`src/rtl/fp_divider_if.sv`:
```
// Operand/result handshake bundle for fp_divider: a valid/ready request channel
// carrying the operands and a valid/ready response channel carrying the quotient and flags.
interface fp_divider_if;
  logic        in_valid;
  logic        in_ready;
  logic [31:0] a;
  logic [31:0] b;
  logic        out_valid;
  logic        out_ready;
  logic [31:0] result;
  logic        overflow;
  logic        underflow;
  logic        inf;
  logic        nan;
  logic        div_by_zero;

  modport master (
    output in_valid, a, b, out_ready,
    input  in_ready, out_valid, result, overflow, underflow, inf, nan, div_by_zero
  );

  modport slave (
    input  in_valid, a, b, out_ready,
    output in_ready, out_valid, result, overflow, underflow, inf, nan, div_by_zero
  );
endinterface

```
`src/rtl/fp_divider.sv`:
```
// Iterative single-precision divider: restoring radix-2 significand division, one quotient
// bit per cycle, round-to-nearest-even, subnormal inputs and outputs flushed to zero.
module fp_divider #(
  parameter int unsigned EXP_WIDTH      = 8,
  parameter int unsigned MANTISSA_WIDTH = 23
) (
  input logic         clk,
  input logic         rst,
  fp_divider_if.slave bus
);
  localparam int unsigned SigW = MANTISSA_WIDTH + 1;
  localparam int unsigned QW   = MANTISSA_WIDTH + 3;
  localparam int unsigned RemW = SigW + 2;
  localparam int unsigned EW   = EXP_WIDTH + 2;
  localparam int unsigned CntW = $clog2(QW);
  localparam logic [CntW-1:0]       LastStep = CntW'(QW - 1);
  localparam logic [EXP_WIDTH-1:0]  ExpMax   = '1;
  localparam logic signed [EW-1:0]  Bias     = EW'((1 << (EXP_WIDTH - 1)) - 1);
  localparam logic [31:0]           QNan     = {1'b0, ExpMax, 1'b1, {(MANTISSA_WIDTH-1){1'b0}}};

  typedef enum logic [1:0] {StIdle, StDiv, StNorm, StDone} state_e;

  state_e                    state_q;
  logic [SigW-1:0]           div_q;
  logic [RemW-1:0]           rem_q;
  logic [QW-1:0]             quo_q;
  logic [CntW-1:0]           cnt_q;
  logic signed [EW-1:0]      exp_q;
  logic                      sign_q;
  logic                      out_valid_q;
  logic [31:0]               result_q;
  logic                      ovf_q, unf_q, inf_q, nan_q, dbz_q;

  // Operand decode, only meaningful in the accepting cycle
  logic [EXP_WIDTH-1:0]      ea, eb;
  logic [MANTISSA_WIDTH-1:0] fa, fb;
  logic                      a_zero, b_zero, a_inf, b_inf, a_nan, b_nan, sign_in;

  assign ea      = bus.a[MANTISSA_WIDTH +: EXP_WIDTH];
  assign eb      = bus.b[MANTISSA_WIDTH +: EXP_WIDTH];
  assign fa      = bus.a[MANTISSA_WIDTH-1:0];
  assign fb      = bus.b[MANTISSA_WIDTH-1:0];
  assign a_zero  = (ea == '0);
  assign b_zero  = (eb == '0);
  assign a_inf   = (ea == ExpMax) && (fa == '0);
  assign b_inf   = (eb == ExpMax) && (fb == '0);
  assign a_nan   = (ea == ExpMax) && (fa != '0);
  assign b_nan   = (eb == ExpMax) && (fb != '0);
  assign sign_in = bus.a[31] ^ bus.b[31];

  logic        spec_hit, spec_inf, spec_nan, spec_dbz;
  logic [31:0] spec_res;

  always_comb begin
    spec_hit = 1'b1;
    spec_res = '0;
    spec_inf = 1'b0;
    spec_nan = 1'b0;
    spec_dbz = 1'b0;
    if (a_nan || b_nan || (a_zero && b_zero) || (a_inf && b_inf)) begin
      spec_res = QNan;
      spec_nan = 1'b1;
    end else if (a_inf) begin
      spec_res = {sign_in, ExpMax, {MANTISSA_WIDTH{1'b0}}};
      spec_inf = 1'b1;
    end else if (b_zero) begin
      spec_res = {sign_in, ExpMax, {MANTISSA_WIDTH{1'b0}}};
      spec_inf = 1'b1;
      spec_dbz = 1'b1;
    end else if (a_zero || b_inf) begin
      spec_res = {sign_in, {(EXP_WIDTH + MANTISSA_WIDTH){1'b0}}};
    end else begin
      spec_hit = 1'b0;
    end
  end

  logic            rem_ge;
  logic [RemW-1:0] rem_sub;

  assign rem_ge  = rem_q >= {2'b00, div_q};
  assign rem_sub = rem_ge ? rem_q - {2'b00, div_q} : rem_q;

  // Normalise the 26-bit quotient to 1.23 form, then round to nearest even
  logic [SigW-1:0]      sig_pre;
  logic [SigW:0]        sig_rnd;
  logic                 guard, sticky;
  logic signed [EW-1:0] exp_pre, exp_rnd;
  logic                 norm_ovf, norm_unf;
  logic [31:0]          norm_res;

  always_comb begin
    if (quo_q[QW-1]) begin
      sig_pre = quo_q[QW-1:2];
      guard   = quo_q[1];
      sticky  = quo_q[0] | (|rem_q);
      exp_pre = exp_q;
    end else begin
      sig_pre = quo_q[QW-2:1];
      guard   = quo_q[0];
      sticky  = |rem_q;
      exp_pre = exp_q - EW'(1);
    end
    sig_rnd = {1'b0, sig_pre} + {{SigW{1'b0}}, guard & (sticky | sig_pre[0])};
    exp_rnd = exp_pre;
    if (sig_rnd[SigW]) begin
      sig_rnd = sig_rnd >> 1;
      exp_rnd = exp_pre + EW'(1);
    end
  end

  assign norm_unf = exp_rnd[EW-1] || (exp_rnd == '0);
  assign norm_ovf = !norm_unf && (exp_rnd[EW-2:0] >= {1'b0, ExpMax});
  assign norm_res = norm_ovf ? {sign_q, ExpMax, {MANTISSA_WIDTH{1'b0}}} :
                    norm_unf ? {sign_q, {(EXP_WIDTH + MANTISSA_WIDTH){1'b0}}} :
                               {sign_q, exp_rnd[EXP_WIDTH-1:0], sig_rnd[MANTISSA_WIDTH-1:0]};

  always_ff @(posedge clk) begin
    if (rst) begin
      state_q     <= StIdle;
      out_valid_q <= 1'b0;
      result_q    <= '0;
      {ovf_q, unf_q, inf_q, nan_q, dbz_q} <= '0;
      div_q       <= '0;
      rem_q       <= '0;
      quo_q       <= '0;
      cnt_q       <= '0;
      exp_q       <= '0;
      sign_q      <= 1'b0;
    end else begin
      unique case (state_q)
        StIdle: begin
          if (bus.in_valid) begin
            sign_q <= sign_in;
            if (spec_hit) begin
              result_q <= spec_res;
              {ovf_q, unf_q, inf_q, nan_q, dbz_q} <= {2'b00, spec_inf, spec_nan, spec_dbz};
              state_q  <= StDone;
            end else begin
              div_q   <= {1'b1, fb};
              rem_q   <= {2'b00, 1'b1, fa};
              quo_q   <= '0;
              cnt_q   <= '0;
              exp_q   <= $signed({2'b00, ea}) - $signed({2'b00, eb}) + Bias;
              state_q <= StDiv;
            end
          end
        end
        StDiv: begin
          rem_q <= rem_sub << 1;
          quo_q <= {quo_q[QW-2:0], rem_ge};
          cnt_q <= cnt_q + 1'b1;
          if (cnt_q == LastStep) state_q <= StNorm;
        end
        StNorm: begin
          result_q <= norm_res;
          {ovf_q, unf_q, inf_q, nan_q, dbz_q} <= {norm_ovf, norm_unf, norm_ovf, 2'b00};
          state_q  <= StDone;
        end
        StDone: begin
          if (out_valid_q && bus.out_ready) begin
            out_valid_q <= 1'b0;
            state_q     <= StIdle;
          end else begin
            out_valid_q <= 1'b1;
          end
        end
        default: state_q <= StIdle;
      endcase
    end
  end

  assign bus.in_ready    = (state_q == StIdle);
  assign bus.out_valid   = out_valid_q;
  assign bus.result      = result_q;
  assign bus.overflow    = ovf_q;
  assign bus.underflow   = unf_q;
  assign bus.inf         = inf_q;
  assign bus.nan         = nan_q;
  assign bus.div_by_zero = dbz_q;
endmodule

```
`src/flat_wrapper.sv`:
```
// flat-port wrapper written by rule: the top's interface ports become plain ports
module fp_divider_flat 
#(
  parameter int unsigned EXP_WIDTH      = 8,
  parameter int unsigned MANTISSA_WIDTH = 23
)
  (clk, rst, bus_in_valid, bus_a, bus_b, bus_out_ready, bus_in_ready, bus_out_valid, bus_result, bus_overflow, bus_underflow, bus_inf, bus_nan, bus_div_by_zero);
  fp_divider_if bus_i ();
  input logic clk;
  input logic rst;
  input wire logic [$bits(bus_i.in_valid)-1:0] bus_in_valid;
  input wire logic [$bits(bus_i.a)-1:0] bus_a;
  input wire logic [$bits(bus_i.b)-1:0] bus_b;
  input wire logic [$bits(bus_i.out_ready)-1:0] bus_out_ready;
  output wire logic [$bits(bus_i.in_ready)-1:0] bus_in_ready;
  output wire logic [$bits(bus_i.out_valid)-1:0] bus_out_valid;
  output wire logic [$bits(bus_i.result)-1:0] bus_result;
  output wire logic [$bits(bus_i.overflow)-1:0] bus_overflow;
  output wire logic [$bits(bus_i.underflow)-1:0] bus_underflow;
  output wire logic [$bits(bus_i.inf)-1:0] bus_inf;
  output wire logic [$bits(bus_i.nan)-1:0] bus_nan;
  output wire logic [$bits(bus_i.div_by_zero)-1:0] bus_div_by_zero;
  assign bus_i.in_valid = bus_in_valid;
  assign bus_i.a = bus_a;
  assign bus_i.b = bus_b;
  assign bus_i.out_ready = bus_out_ready;
  assign bus_in_ready = bus_i.in_ready;
  assign bus_out_valid = bus_i.out_valid;
  assign bus_result = bus_i.result;
  assign bus_overflow = bus_i.overflow;
  assign bus_underflow = bus_i.underflow;
  assign bus_inf = bus_i.inf;
  assign bus_nan = bus_i.nan;
  assign bus_div_by_zero = bus_i.div_by_zero;
  fp_divider #(.EXP_WIDTH(EXP_WIDTH), .MANTISSA_WIDTH(MANTISSA_WIDTH)) u_core (.clk(clk), .rst(rst), .bus(bus_i));
endmodule
```
`config.mk`:
```
export PLATFORM = asap7
export DESIGN_NAME = fp_divider_flat
export DESIGN_NICKNAME = d
export VERILOG_FILES = /design/src/rtl/fp_divider_if.sv /design/src/rtl/fp_divider.sv /design/src/flat_wrapper.sv
export SDC_FILE = /design/constraint.sdc
export NUM_CORES = 1
export LEC_CHECK = 0
export BUFFER_PORTS_ARGS = -buffer_cell BUFx3_ASAP7_75t_R
export CAP_MARGIN = 20
export CORE_ASPECT_RATIO = 0.9
export CORE_MARGIN = 2
export CORE_UTILIZATION = 55
export CORNER = BC
export DETAILED_ROUTE_END_ITERATION = 16
export PLACE_DENSITY = 0.81
export SYNTH_ARGS = -nofsm -noshare
export SYNTH_HDL_FRONTEND = slang
export SYNTH_SLANG_ARGS = --single-unit
```
`constraint.sdc`:
```
# times in ps, capacitances in fF
create_clock -name clk -period 330 [get_ports clk]
set_input_delay 49.5 -clock clk [delete_from_list [all_inputs] [get_ports clk]]
set_output_delay 49.5 -clock clk [all_outputs]
set_load 1 [all_outputs]
```
==> Word-level counts from Yosys, hierarchy flattened <==
Cells that the tools add are included.
{ "totals": {"wordCells": 123, "output_inout_bits": 39, "register_bits": 132} }
{ "op_classes": {"order_cmp": 2, "bitwise": 5, "add_sub_neg": 7, "n_mux": 54, "eq_ne": 11, "reduce_logical": 30} }
{ "op_table": {"columns": ["cell", "count"], "rows": [
  ["two-way mux 32 bit", 6],
  ["two-way mux 26 bit", 4],
  ["one-hot mux 26 bit (2 select lines)", 2],
  ["one-hot mux 32 bit (2 select lines)", 1],
  ["two-way mux 31 bit", 2],
  ["logical NOT 23 bit", 2],
  ["nonzero test 23 bit", 2],
  [">= comparator 26 x 24 -> 1 bit", 1],
  ["OR reduction 26 bit", 1],
  ["adder 24 x 1 -> 25 bit", 1],
  ["two-way mux 25 bit", 1],
  ["subtractor 25 x 24 -> 25 bit", 1],
  ["two-way mux 24 bit", 1],
  ["two-way mux 23 bit", 1],
  ["two-way mux 1 bit", 21],
  ["two-way mux 10 bit", 2],
  ["== test 8 bit, second input constant", 2],
  ["logical NOT 8 bit", 2],
  ["AND reduction 3 bit", 4],
  ["adder 10 x 2 -> 10 bit, second input constant", 1],
  ["adder 10 x 8 -> 10 bit, second input constant", 1],
  ["logical NOT 10 bit", 1],
  ["two-way mux 5 bit", 2],
  ["one-hot mux 1 bit (2 select lines)", 5],
  ["other kinds (22)", 42]
]} }

==> Logic depth before layout (Yosys ltp) <==
Gate-level depths: netlist (run 1).
{ "logic_depth": {"word_depth": 13, "depth_mapped": 17, "ltp_nobuf": 17} }

==> Least setup slack after synthesis (run 1) <==
No wires, ideal clock.
{ "synth_timing": {"path_type": "reg-to-reg", "startpoint": "reg u_core.quo_q[1]", "endpoint": "reg u_core.result_q[16] (netlist: u_core.bus.result[16])", "path_stages_with_launch": 13, "required_ps": 315.0, "path_buffers": 1, "slack_ps": -16.1, "arrival_ps": 331.1, "period_less_slack_ps": 346.1, "path_cell_list": "DFFHQNx1 -> OR3x1 -> AOI211x1 -> AND4x2 -> AND3x1 -> NAND3x1 -> OR4x1 -> AND3x1 -> OR3x1 -> AO211x2 -> BUFx3 -> OAI22x1 -> AND2x2"} }
{ "synth_via": {"elab_chain_len": 11, "word_cells_on_any_way": 15, "classes_between": "add/sub: 1; order compare: 1; mux: 7; bitwise: 2; reduce/logical: 4"} }
{ "synth_lines": {"columns": ["item", "line", "rtl"], "rows": [
  ["start, declared", "fp_divider.sv:26", "logic [QW-1:0] quo_q;"],
  ["start signal, assigned", "fp_divider.sv:150", "quo_q <= {quo_q[QW-2:0], rem_ge};"],
  ["two-way mux 24 bit", "fp_divider.sv:92", "if (quo_q[QW-1]) begin"],
  ["bitwise OR 1 bit", "fp_divider.sv:103", "sig_rnd = {1'b0, sig_pre} + {{SigW{1'b0}}, guard & (sticky | sig_pre[0])};"],
  ["AND 1 bit", "fp_divider.sv:103", null],
  ["adder 24 x 1 -> 25 bit (*)", "fp_divider.sv:103", null],
  ["parallel branches: the longest is 5 deep, another holds >= comparator 9 x 8 -> 1 bit", null, null],
  ["two-way mux 31 bit (*)", "fp_divider.sv:113", "assign norm_res = norm_ovf ? {sign_q, ExpMax, {MANTISSA_WIDTH{1'b0}}} :"],
  ["one-hot mux 32 bit (2 select lines) (*)", "fp_divider.sv:130", "unique case (state_q)"],
  ["end signal, assigned", "fp_divider.sv:135", "result_q <= spec_res;"],
  ["end signal, assigned", "fp_divider.sv:155", "result_q <= norm_res;"],
  ["end, declared", "fp_divider.sv:31", "logic [31:0] result_q;"]
]} }
Mark *: on every way between the ends.
A chain may end at the register's enable or synchronous reset.

==> Worst setup path after layout (run 1) <==
{ "layout_timing": {"startpoint": "reg u_core.quo_q[25]", "endpoint": "reg u_core.result_q[9] (netlist: u_core.bus.result[9])"} }
{ "layout_via": {"elab_chain_len": 11, "word_cells_on_any_way": 18, "classes_between": "add/sub: 2; order compare: 1; mux: 9; bitwise: 2; reduce/logical: 4"} }
{ "layout_lines": {"columns": ["item", "line"], "rows": [
  ["parallel branches: the longest is 9 deep, another holds adder 24 x 1 -> 25 bit", null],
  ["two-way mux 31 bit (*)", "fp_divider.sv:113"],
  ["one-hot mux 32 bit (2 select lines) (*)", "fp_divider.sv:130"]
]} }
Marks and branches as above.

==> results of run 1 <==
-- final cells by class --
| cell class | count | area (µm²) | share of cell area, % |
|---|---|---|---|
| multi-input combinational | 846 | 95.0 | 55.7 |
| timing repair buffer | 225 | 20.3 | 11.9 |
| clock inverter | 9 | 1.88 | 1.10 |
| tap | 112 | 3.27 | 1.92 |
| sequential | 132 | 38.5 | 22.6 |
| clock buffer | 23 | 5.63 | 3.30 |
| inverter | 133 | 5.89 | 3.46 |
-- registers in the layout (all words and copies together), names as in the netlist --
name	count
u_core.bus.div_by_zero	1
u_core.bus.result	32
u_core.bus.underflow	1
u_core.exp_q	10
u_core.rem_q	26
u_core.state_q	2
u_core.bus.out_valid	1
u_core.div_q	24
u_core.bus.inf	1
u_core.sign_q	1
u_core.bus.nan	1
u_core.bus.overflow	1
u_core.quo_q	26
u_core.cnt_q	5
-- through the flow --
stage | std cells | util (%) | setup slack, ps
finish | 1480 | 66.3 | -18.0
global route | 1480 | 66.3 | -27.6
CTS | 1478 | 66.2 | -12.9
detailed placement | 1439 | 62.9 | -20.9
global placement | 1439 | 62.9 | -15.7
floorplan | 1182 | - | -11.6
-- what timing repair did --
item	4_1_cts	5_1_grt
cloned	2	1
setup buffers	5	1
resized for setup	10	2
pin swaps	13	8
endpoints found under the setup margin	30	42
-- synth_stat cells, types with 2 or more instances --
cell type  number  share of area [%]
AOI21x1        15                1.2
AND4x1         18                1.3
AND3x1         42                2.5
AO22x1          4               0.36
DFFHQNx1      132                 27
XOR2x2         19                2.1
NAND3x1         5               0.56
OAI22x1        20                2.0
OR3x1          56                3.4
AOI221x1       10                1.4
FAx1            7               0.99
BUFx2          62                3.1
OA22x2          2               0.20
AO221x1         6               0.61
OAI21x1        10               0.81
OA211x2        69                5.6
AO31x2          3               0.48
AND2x2        101                6.1
AOI211x1       24                2.9
AO32x1          7               0.57
BUFx6f          4               0.40
AO21x1         83                5.0
AO211x2         2               0.32
NAND2x1        68                4.1
NOR2x1         60                3.6
BUFx3           6               0.36
OA21x2         60                4.2
AOI22x1         4               0.40
OR4x1          20                1.4
OA33x2          2               0.20
NOR3x1          4               0.44
MAJx2          15                1.4
AND5x1          6               0.48
XNOR2x2        76                8.4
OR2x2          13               0.79
INVx1         132                4.0
OR5x1          10               0.81
-- routing by layer --
metal / vias to the layer above / GRT usage, % / wire [µm]
M7: - / 0 / 0
M6: 0 / 0 / 3
M5: 5 / 1.88 / 83
M4: 77 / 2.67 / 390
M3: 730 / 19.9 / 1600
M2: 6175 / 23.8 / 1290
M1: 4438 / - / -
-- path summary, 6_finish.rpt --
check | cells past startpoint | end | from | slack, ps
worst max-delay path | 15 | u_core.bus.result[9] | u_core.quo_q[25] | -18
worst min-delay path | 2 | u_core.div_q[12] | bus_b[12] | 5
worst max register to register | 15 | u_core.bus.result[9] | u_core.quo_q[25] | -18
worst min register to register | 1 | u_core.bus.result[31] | u_core.bus.result[31] | 41
-- cells by family (layout without fill, tap and decap cells) --
logic type	count (synthesis)	in the layout	synth area share, %
and+or+nand+nor	405	406	25.8
AOI/OAI and AO/OA	323	323	26.7
buffers and inverters	205	390	7.95
DFF	132	132	26.7
xor gates and xnor gates	95	95	10.6
adders and majority gates	22	22	2.35
-- power groups by stage --
stage          registers (mW)  clock network [mW]  logic [mW]
4_1_cts                 0.693               0.825       0.927
3_5_place_dp            0.712                   0       0.921
5_1_grt                 0.695               0.844       0.970
6_report                0.693               0.822       0.939
3_3_place_gp            0.711                   0       0.914
2_1_floorplan           0.711                   0       0.767
-- critical path, cell delays in order (launching register included) --
cell and delay (ps):
DFFHQNx1 46, BUFx6f 19, BUFx6f 15, NAND2x2 6, OA211x2 27, AND4x1 14, OA211x2 36, NAND3x2 21
OR4x1 18, BUFx3 14, AOI21x1 8, OR3x1 28, AO211x2 26, BUFx6f 18, AO21x2 23, AOI21x1 9
==> flow_summary.yaml, run 1 <==
outcome:
  outcome: "finished, violations left"
  failed_checks: "setup timing"
placement:
  dp_hpwl_mm: 2.58
  numPortBuffers: 106
  gp_congestion: 0.583
  dpl-instance-area_um2: 162
global_route:
  overflow: 0
  grt_max_degree: 69
  grtUsageTotal_pct: 9.96
  grt_pass1_wl_mm: 5.30
  grt_pass1_vias: 10400
timing:
  min_period_ps: 348
  fin_worst_skew_ps: 4.20
  rsz0062_at_grt: "yes"
  setup_tns_ps: -339
  fmax_mhz: 2870
  setup_viol: 30
  hold_viol_final: 0
  slew_headroom_pct: 55.1
  fin_crit_sh_pct: 105
  holdWs_ps: 5.30
  slew_viol_final: 0
  tightest_slew_ps: 144
  fin_ws_ps: -18.0
power_and_ir_drop:
  p_int_mw: 1.70
  p_clk_share_pct: 33.5
  ir_drop_mv: 5.48
  power.total_mw: 2.45
  p_seq_share_pct: 28.2
  p_switching_mw: 0.754
  switching_share_pct: 30.7
  leakage_nw: 123
  comb_power_share_pct: 38.3
  powerDensity_mw_per_mm2: 14400
logic_synthesis:
  synth_seq_area_share_pct: 26.7
  synth.avg_cell_area_um2: 0.122
  yosysUniqueCellTypes: 42
  synth_ff_type: "DFFHQNx1"
  synth_area_um2: 144
  async_reset_ff_share_pct: 0
  syn_nets: 1257
  synthCells: 1182
  ys_seq_elements: 132
  ys_warn_count: 1
route:
  drtIter0Drc: 266
  via_per_inst: 7.72
  drc: 0
  detail_route.wl_per_cell_um: 2.27
  via_count: 11400
  ant_nets: 0
  routed_wl_mm: 3.36
  drt-pass1-iter-count: 4
critical_path:
  start_kind: "flip-flop"
  worstSetupPathType: "reg2reg"
  path_max_fanout: 8
  endpoint_kind: "flip-flop"
  worstPathRequired_ps: 381
  crit_arrival_ps: 399
clock_network:
  clkTransAtPathRegs_ps: 15
  cts_buffers: 17
  ctsHtreeMaxLevel: 4
  cts_sinks: 132
  cts_tree: "built"
  clock_latency_ps: 64
  ctsHoldBuffers: 0
  cts_buffer_depth: 2
  cts-root-buf: "BUFx4"
finish:
  layout_commonest_cell: "BUFx3"
  final_cell_mix: "BUFx3 (213), INVx1 (131), DFFHQNx1 (131), AND2x2 (100), AO21x1 (81)"
  fillers: 1324
  fin_nets: 1430
  drive_above_1_share_pct: 46.5
  final_area_um2: 170
  synthToLayoutAreaGrowth_pct: 18.1
  num_antenna_cells: 0
job:
  drv_cap: 0
floorplan:
  die_x_um: 21.1
  rows: 56
  core_area_um2: 257
  die_h_um: 19.4
  dieArea_um2: 408
  start_util_pct: 56.1
  ioPinCount: 107
hold_path:
  hp-class: "in2reg"
No activity file was read; power rests on OpenSTA's default activity.
==> run 2: changes to the inputs <==
--- a/config.mk
+++ b/config.mk
@@ -5,7 +5,7 @@
 export SDC_FILE = /design/constraint.sdc
 export NUM_CORES = 1
 export LEC_CHECK = 0
-export BUFFER_PORTS_ARGS = -buffer_cell BUFx3_ASAP7_75t_R
+export BUFFER_PORTS_ARGS = -buffer_cell BUFx2_ASAP7_75t_R
 export CAP_MARGIN = 20
 export CORE_ASPECT_RATIO = 0.9
 export CORE_MARGIN = 2
==> flow_summary.yaml, run 2 (synthesis results as in run 1) <==
critical_path:
  crit_arrival_ps: 394
  endpoint_kind: "flip-flop"
  path_max_fanout: 5
  start_kind: "flip-flop"
  worstPathRequired_ps: 379
  worstSetupPathType: "reg2reg"
clock_network:
  cts_sinks: 132
  clock_latency_ps: 63
  ctsHtreeMaxLevel: 4
  cts_buffer_depth: 2
  cts-root-buf: "BUFx4"
  cts_tree: "built"
  clkTransAtPathRegs_ps: 14
  cts_buffers: 17
global_route:
  overflow: 0
  grt_max_degree: 69
  grt_pass1_wl_mm: 5.27
  grtUsageTotal_pct: 9.87
  grt_pass1_vias: 10500
floorplan:
  die_h_um: 19.4
  start_util_pct: 56.1
  core_area_um2: 257
  dieArea_um2: 408
  ioPinCount: 107
  die_x_um: 21.1
  rows: 56
timing:
  fin_crit_sh_pct: 104
  fin_ws_ps: -14.8
  min_period_ps: 345
  fin_worst_skew_ps: 4.14
  rsz0062_at_grt: "yes"
  hold_viol_final: 0
  slew_headroom_pct: 52.2
  fmax_mhz: 2900
  tightest_slew_ps: 153
  setup_viol: 32
  setup_tns_ps: -251
  slew_viol_final: 0
outcome:
  failed_checks: "setup timing"
  outcome: "finished, violations left"
placement:
  numPortBuffers: 106
  dp_hpwl_mm: 2.58
  pre_cts_slack_ps: -28.0
  gp_congestion: 0.591
finish:
  final_cell_mix: "INVx1 (131), DFFHQNx1 (131), BUFx3 (119), BUFx2 (106), AND2x2 (100)"
  largest_register_ffs: 32
  fin_nets: 1440
  num_antenna_cells: 0
  drive_above_1_share_pct: 46.9
  synthToLayoutAreaGrowth_pct: 17.4
route:
  drc: 0
  ant_nets: 0
  drtIter0Drc: 311
  detail_route.wl_per_cell_um: 2.27
  dr.max_layer_used: "M5"
  via_count: 11600
  dr_wl_m3_mm: 1.62
  via_per_inst: 7.78
  drt-pass1-iter-count: 4
  routed_wl_mm: 3.38
  m2_length_mm: 1.27
  dr_wl_m4_um: 416
power_and_ir_drop:
  leakage_nw: 121
  ir_drop_mv: 5.26
  powerDensity_mw_per_mm2: 14200
job:
  drv_cap: 0
hold_path:
  hp-class: "in2reg"
[run 2: cell count changes in the layout (fill, tap and decap cells not counted), moves of 2 or more]
cell,delta
BUFx2,+104
BUFx3,-94
BUFx24,-2
INVx5,+3
[run 2: timing repair]
item                       CTS  global route
resized for setup            9             8
setup buffers                2             4
setup endpoints to repair   32            43
gates cloned                 1             0
pin swaps                   13            10
hold buffers                 0             0
[run 2: per-layer routing]
layer / track usage (%) / up-vias
M2: 23.2 / 6259
M7: 0 / -
M3: 19.9 / 800
M5: 1.82 / 0
M6: 0 / 0
M4: 2.94 / 76
M1: - / 4457
[run 2: stage by stage]
step,instance area (µm²),instances,utilization (%),total power [mW],hold WS [ps]
final,169,1490,65.9,2.40,6.68
after global routing,169,1490,65.9,2.45,3.58
after CTS,169,1486,65.6,2.38,4.45
after global placement,161,1451,62.6,1.63,40.4
after floorplan,145,1182,-,1.48,39.0
after detailed placement,161,1451,62.6,1.64,40.1
[run 2: final cells by class]
type | instances | area, µm²
multi-input cells | 845 | 95.1
well taps | 112 | 3.27
clock inverters | 11 | 2.01
clock buffers | 21 | 4.91
inverters | 133 | 5.92
flip-flops and latches | 132 | 38.5
repair buffers | 236 | 19.7
fillers | 1258 | 87.8
[run 2: report_power, final]
| group | leakage [nW] | switching (mW) | internal, mW |
|---|---|---|---|
| clock network | 5.76 | 0.306 | 0.454 |
| registers | 21.6 | 0.0415 | 0.652 |
| logic | 93.8 | 0.412 | 0.533 |
| total | 121 | 0.759 | 1.64 |
[run 2: worst max-delay path, stage by stage, from the launching register on]
cell and delay, ps:
DFFHQNx1 45, BUFx6f 19, BUFx6f 14, AND2x4 13, AOI211x1 12, AND4x1 26, OA211x2 29, AND3x1 21
XNOR2x2 26, AND2x2 14, OA211x2 26, AO211x2 28, BUFx3 19, OR4x1 26, AOI21x1 9
[run 2: path summary, 6_finish.rpt]
check	start	end	slack, ps	depth (start not counted)
max	u_core.quo_q[25]	u_core.bus.result[2]	-15	14
min	bus_b[15]	u_core.div_q[15]	7	2
max reg2reg	u_core.quo_q[25]	u_core.bus.result[2]	-15	14
min reg2reg	u_core.bus.result[31]	u_core.bus.result[31]	40	1
==> run 3: changes to the inputs <==
--- a/config.mk
+++ b/config.mk
@@ -12,7 +12,7 @@
 export CORE_UTILIZATION = 55
 export CORNER = BC
 export DETAILED_ROUTE_END_ITERATION = 16
-export PLACE_DENSITY = 0.81
+export PLACE_DENSITY = 0.82
 export SYNTH_ARGS = -nofsm -noshare
 export SYNTH_HDL_FRONTEND = slang
 export SYNTH_SLANG_ARGS = --single-unit
==> flow_summary.yaml, run 3 (synthesis results as in run 1) <==
timing:
  fin_crit_sh_pct: 103
  rsz0062_at_grt: "yes"
  holdWs_ps: 7.60
  setup_viol: 25
  slew_headroom_pct: 61.4
  slew_viol_final: 0
  hold_viol_final: 0
  fin_worst_skew_ps: 5.82
  min_period_ps: 339
  fmax_mhz: 2950
  fin_ws_ps: -9.45
  tightest_slew_ps: 123
clock_network:
  cts_sinks: 132
  ctsHoldBuffers: 0
  cts_buffers: 17
  cts_buffer_depth: 2
  clock_latency_ps: 64
  ctsHtreeMaxLevel: 4
  cts-root-buf: "BUFx4"
  clkTransAtPathRegs_ps: 14
  cts_tree: "built"
finish:
  layout_commonest_cell: "DFFHQNx1"
  instances_no_fill: 1486
  num_antenna_cells: 0
  final_util_pct: 65.7
  fin_nets: 1436
  final_cell_mix: "DFFHQNx1 (131), INVx1 (130), BUFx3 (115), BUFx2 (108), AND2x2 (97)"
  drive_above_1_share_pct: 46.9
  final_area_um2: 169
  fillers: 1306
  synthToLayoutAreaGrowth_pct: 17.1
  largest_register_ffs: 32
route:
  via_per_inst: 7.78
  drt-pass1-iter-count: 4
  drtIter0Drc: 312
  routed_wl_mm: 3.36
  via_count: 11600
  detail_route.wl_per_cell_um: 2.26
  drc: 0
  ant_nets: 0
global_route:
  grt_pass1_vias: 10400
  grt_pass1_wl_mm: 5.22
  grt_max_degree: 56
  grtUsageTotal_pct: 9.86
  overflow: 0
floorplan:
  dieArea_um2: 408
  die_x_um: 21.1
  die_h_um: 19.4
  core_area_um2: 257
  start_util_pct: 56.1
  rows: 56
  ioPinCount: 107
placement:
  dpl-instance-area_um2: 161
  dp_hpwl_mm: 2.57
  gp_congestion: 0.620
  numPortBuffers: 106
  dpl.cell_count: 1445
critical_path:
  start_kind: "flip-flop"
  endpoint_kind: "flip-flop"
  path_max_fanout: 5
  r2r-end: "u_core.bus.result[2]"
  r2r_slack_ps: -9
  startpoint: "u_core.quo_q[25]"
  crit_arrival_ps: 389
  r2r-start: "u_core.quo_q[25]"
  worstSetupPathType: "reg2reg"
  worstPathRequired_ps: 380
  crit_path_end: "u_core.bus.result[2]"
  reg2reg_depth: 13
power_and_ir_drop:
  power.total_mw: 2.43
  ir_drop_mv: 6.91
  powerDensity_mw_per_mm2: 14400
  leakage_nw: 121
job:
  drv_cap: 0
outcome:
  outcome: "finished, violations left"
  failed_checks: "setup timing"
hold_path:
  hp-class: "in2reg"
-- run 3: cell count changes in the layout (fill, tap and decap cells not counted), moves of 2 or more --
| cell | before | now |
|---|---|---|
| BUFx6f | 10 | 8 |
| INVx6 | 3 | 0 |
| BUFx3 | 119 | 115 |
| AND2x4 | 2 | 5 |
| AND2x2 | 100 | 97 |
| BUFx4f | 1 | 3 |
| INVx5 | 3 | 6 |
| BUFx2 | 106 | 108 |
-- run 3: through the flow --
stage | TNS (ps) | worst slack, ps
floorplan | -142 | -11.6
global placement | -189 | -18.7
detailed placement | -297 | -25.6
CTS | -17.2 | -5.06
global route | -280 | -16.0
finish | -92.6 | -9.45
-- run 3: worst min-delay path by stage --
stage,start,to,slack [ps],cells after the start
after global routing,bus_b[6],u_core.div_q[6],4,2
after detailed placement,u_core.bus.inf,u_core.bus.inf,40,1
after floorplan,u_core.bus.result[31],u_core.bus.result[31],39,1
final,bus_b[16],u_core.div_q[16],8,2
after CTS,bus_b[6],u_core.div_q[6],5,2
after global placement,u_core.bus.result[31],u_core.bus.result[31],40,1
-- run 3: critical path: stages, from the launching register on --
cell and delay, ps:
DFFHQNx1 44, BUFx6f 20, AND2x2 17, AOI211x1 14
AND4x1 27, OA211x2 30, AND3x1 22, XNOR2x2 26
AND2x2 14, OA211x2 30, AO211x2 26, BUFx3 17
OR4x1 25, AOI21x1 8
-- run 3: layout make-up --
type,instances,area [µm²],area share [%]
clock inverter,8,1.22,0.725
sequential,132,38.5,22.8
timing repair buffer,232,19.3,11.4
clock buffer,24,5.54,3.28
multi-input combinational,845,95.3,56.4
tap,112,3.27,1.93
inverter,133,5.93,3.51
-- run 3: power by group --
part | switching [mW] | internal [mW] | total [mW]
sequential | 0.0412 | 0.653 | 0.694
clock | 0.290 | 0.497 | 0.787
combinational | 0.416 | 0.535 | 0.951
-- run 3: timing repair --
| action | 4_1_cts | 5_1_grt |
|---|---|---|
| pin swaps | 14 | 12 |
| gates cloned | 1 | 0 |
| resized for setup | 14 | 6 |
| setup endpoints to repair | 30 | 41 |
| setup buffers | 6 | 3 |
-- run 3: metal layers --
metal  track usage, %  vias to the layer above  wire length, µm
M7                  0                        -                0
M6                  0                        0                0
M5               2.46                        0              119
M4               2.94                      106              414
M3               20.0                      780             1620
M2               22.5                     6233             1200
M1                  -                     4449                -
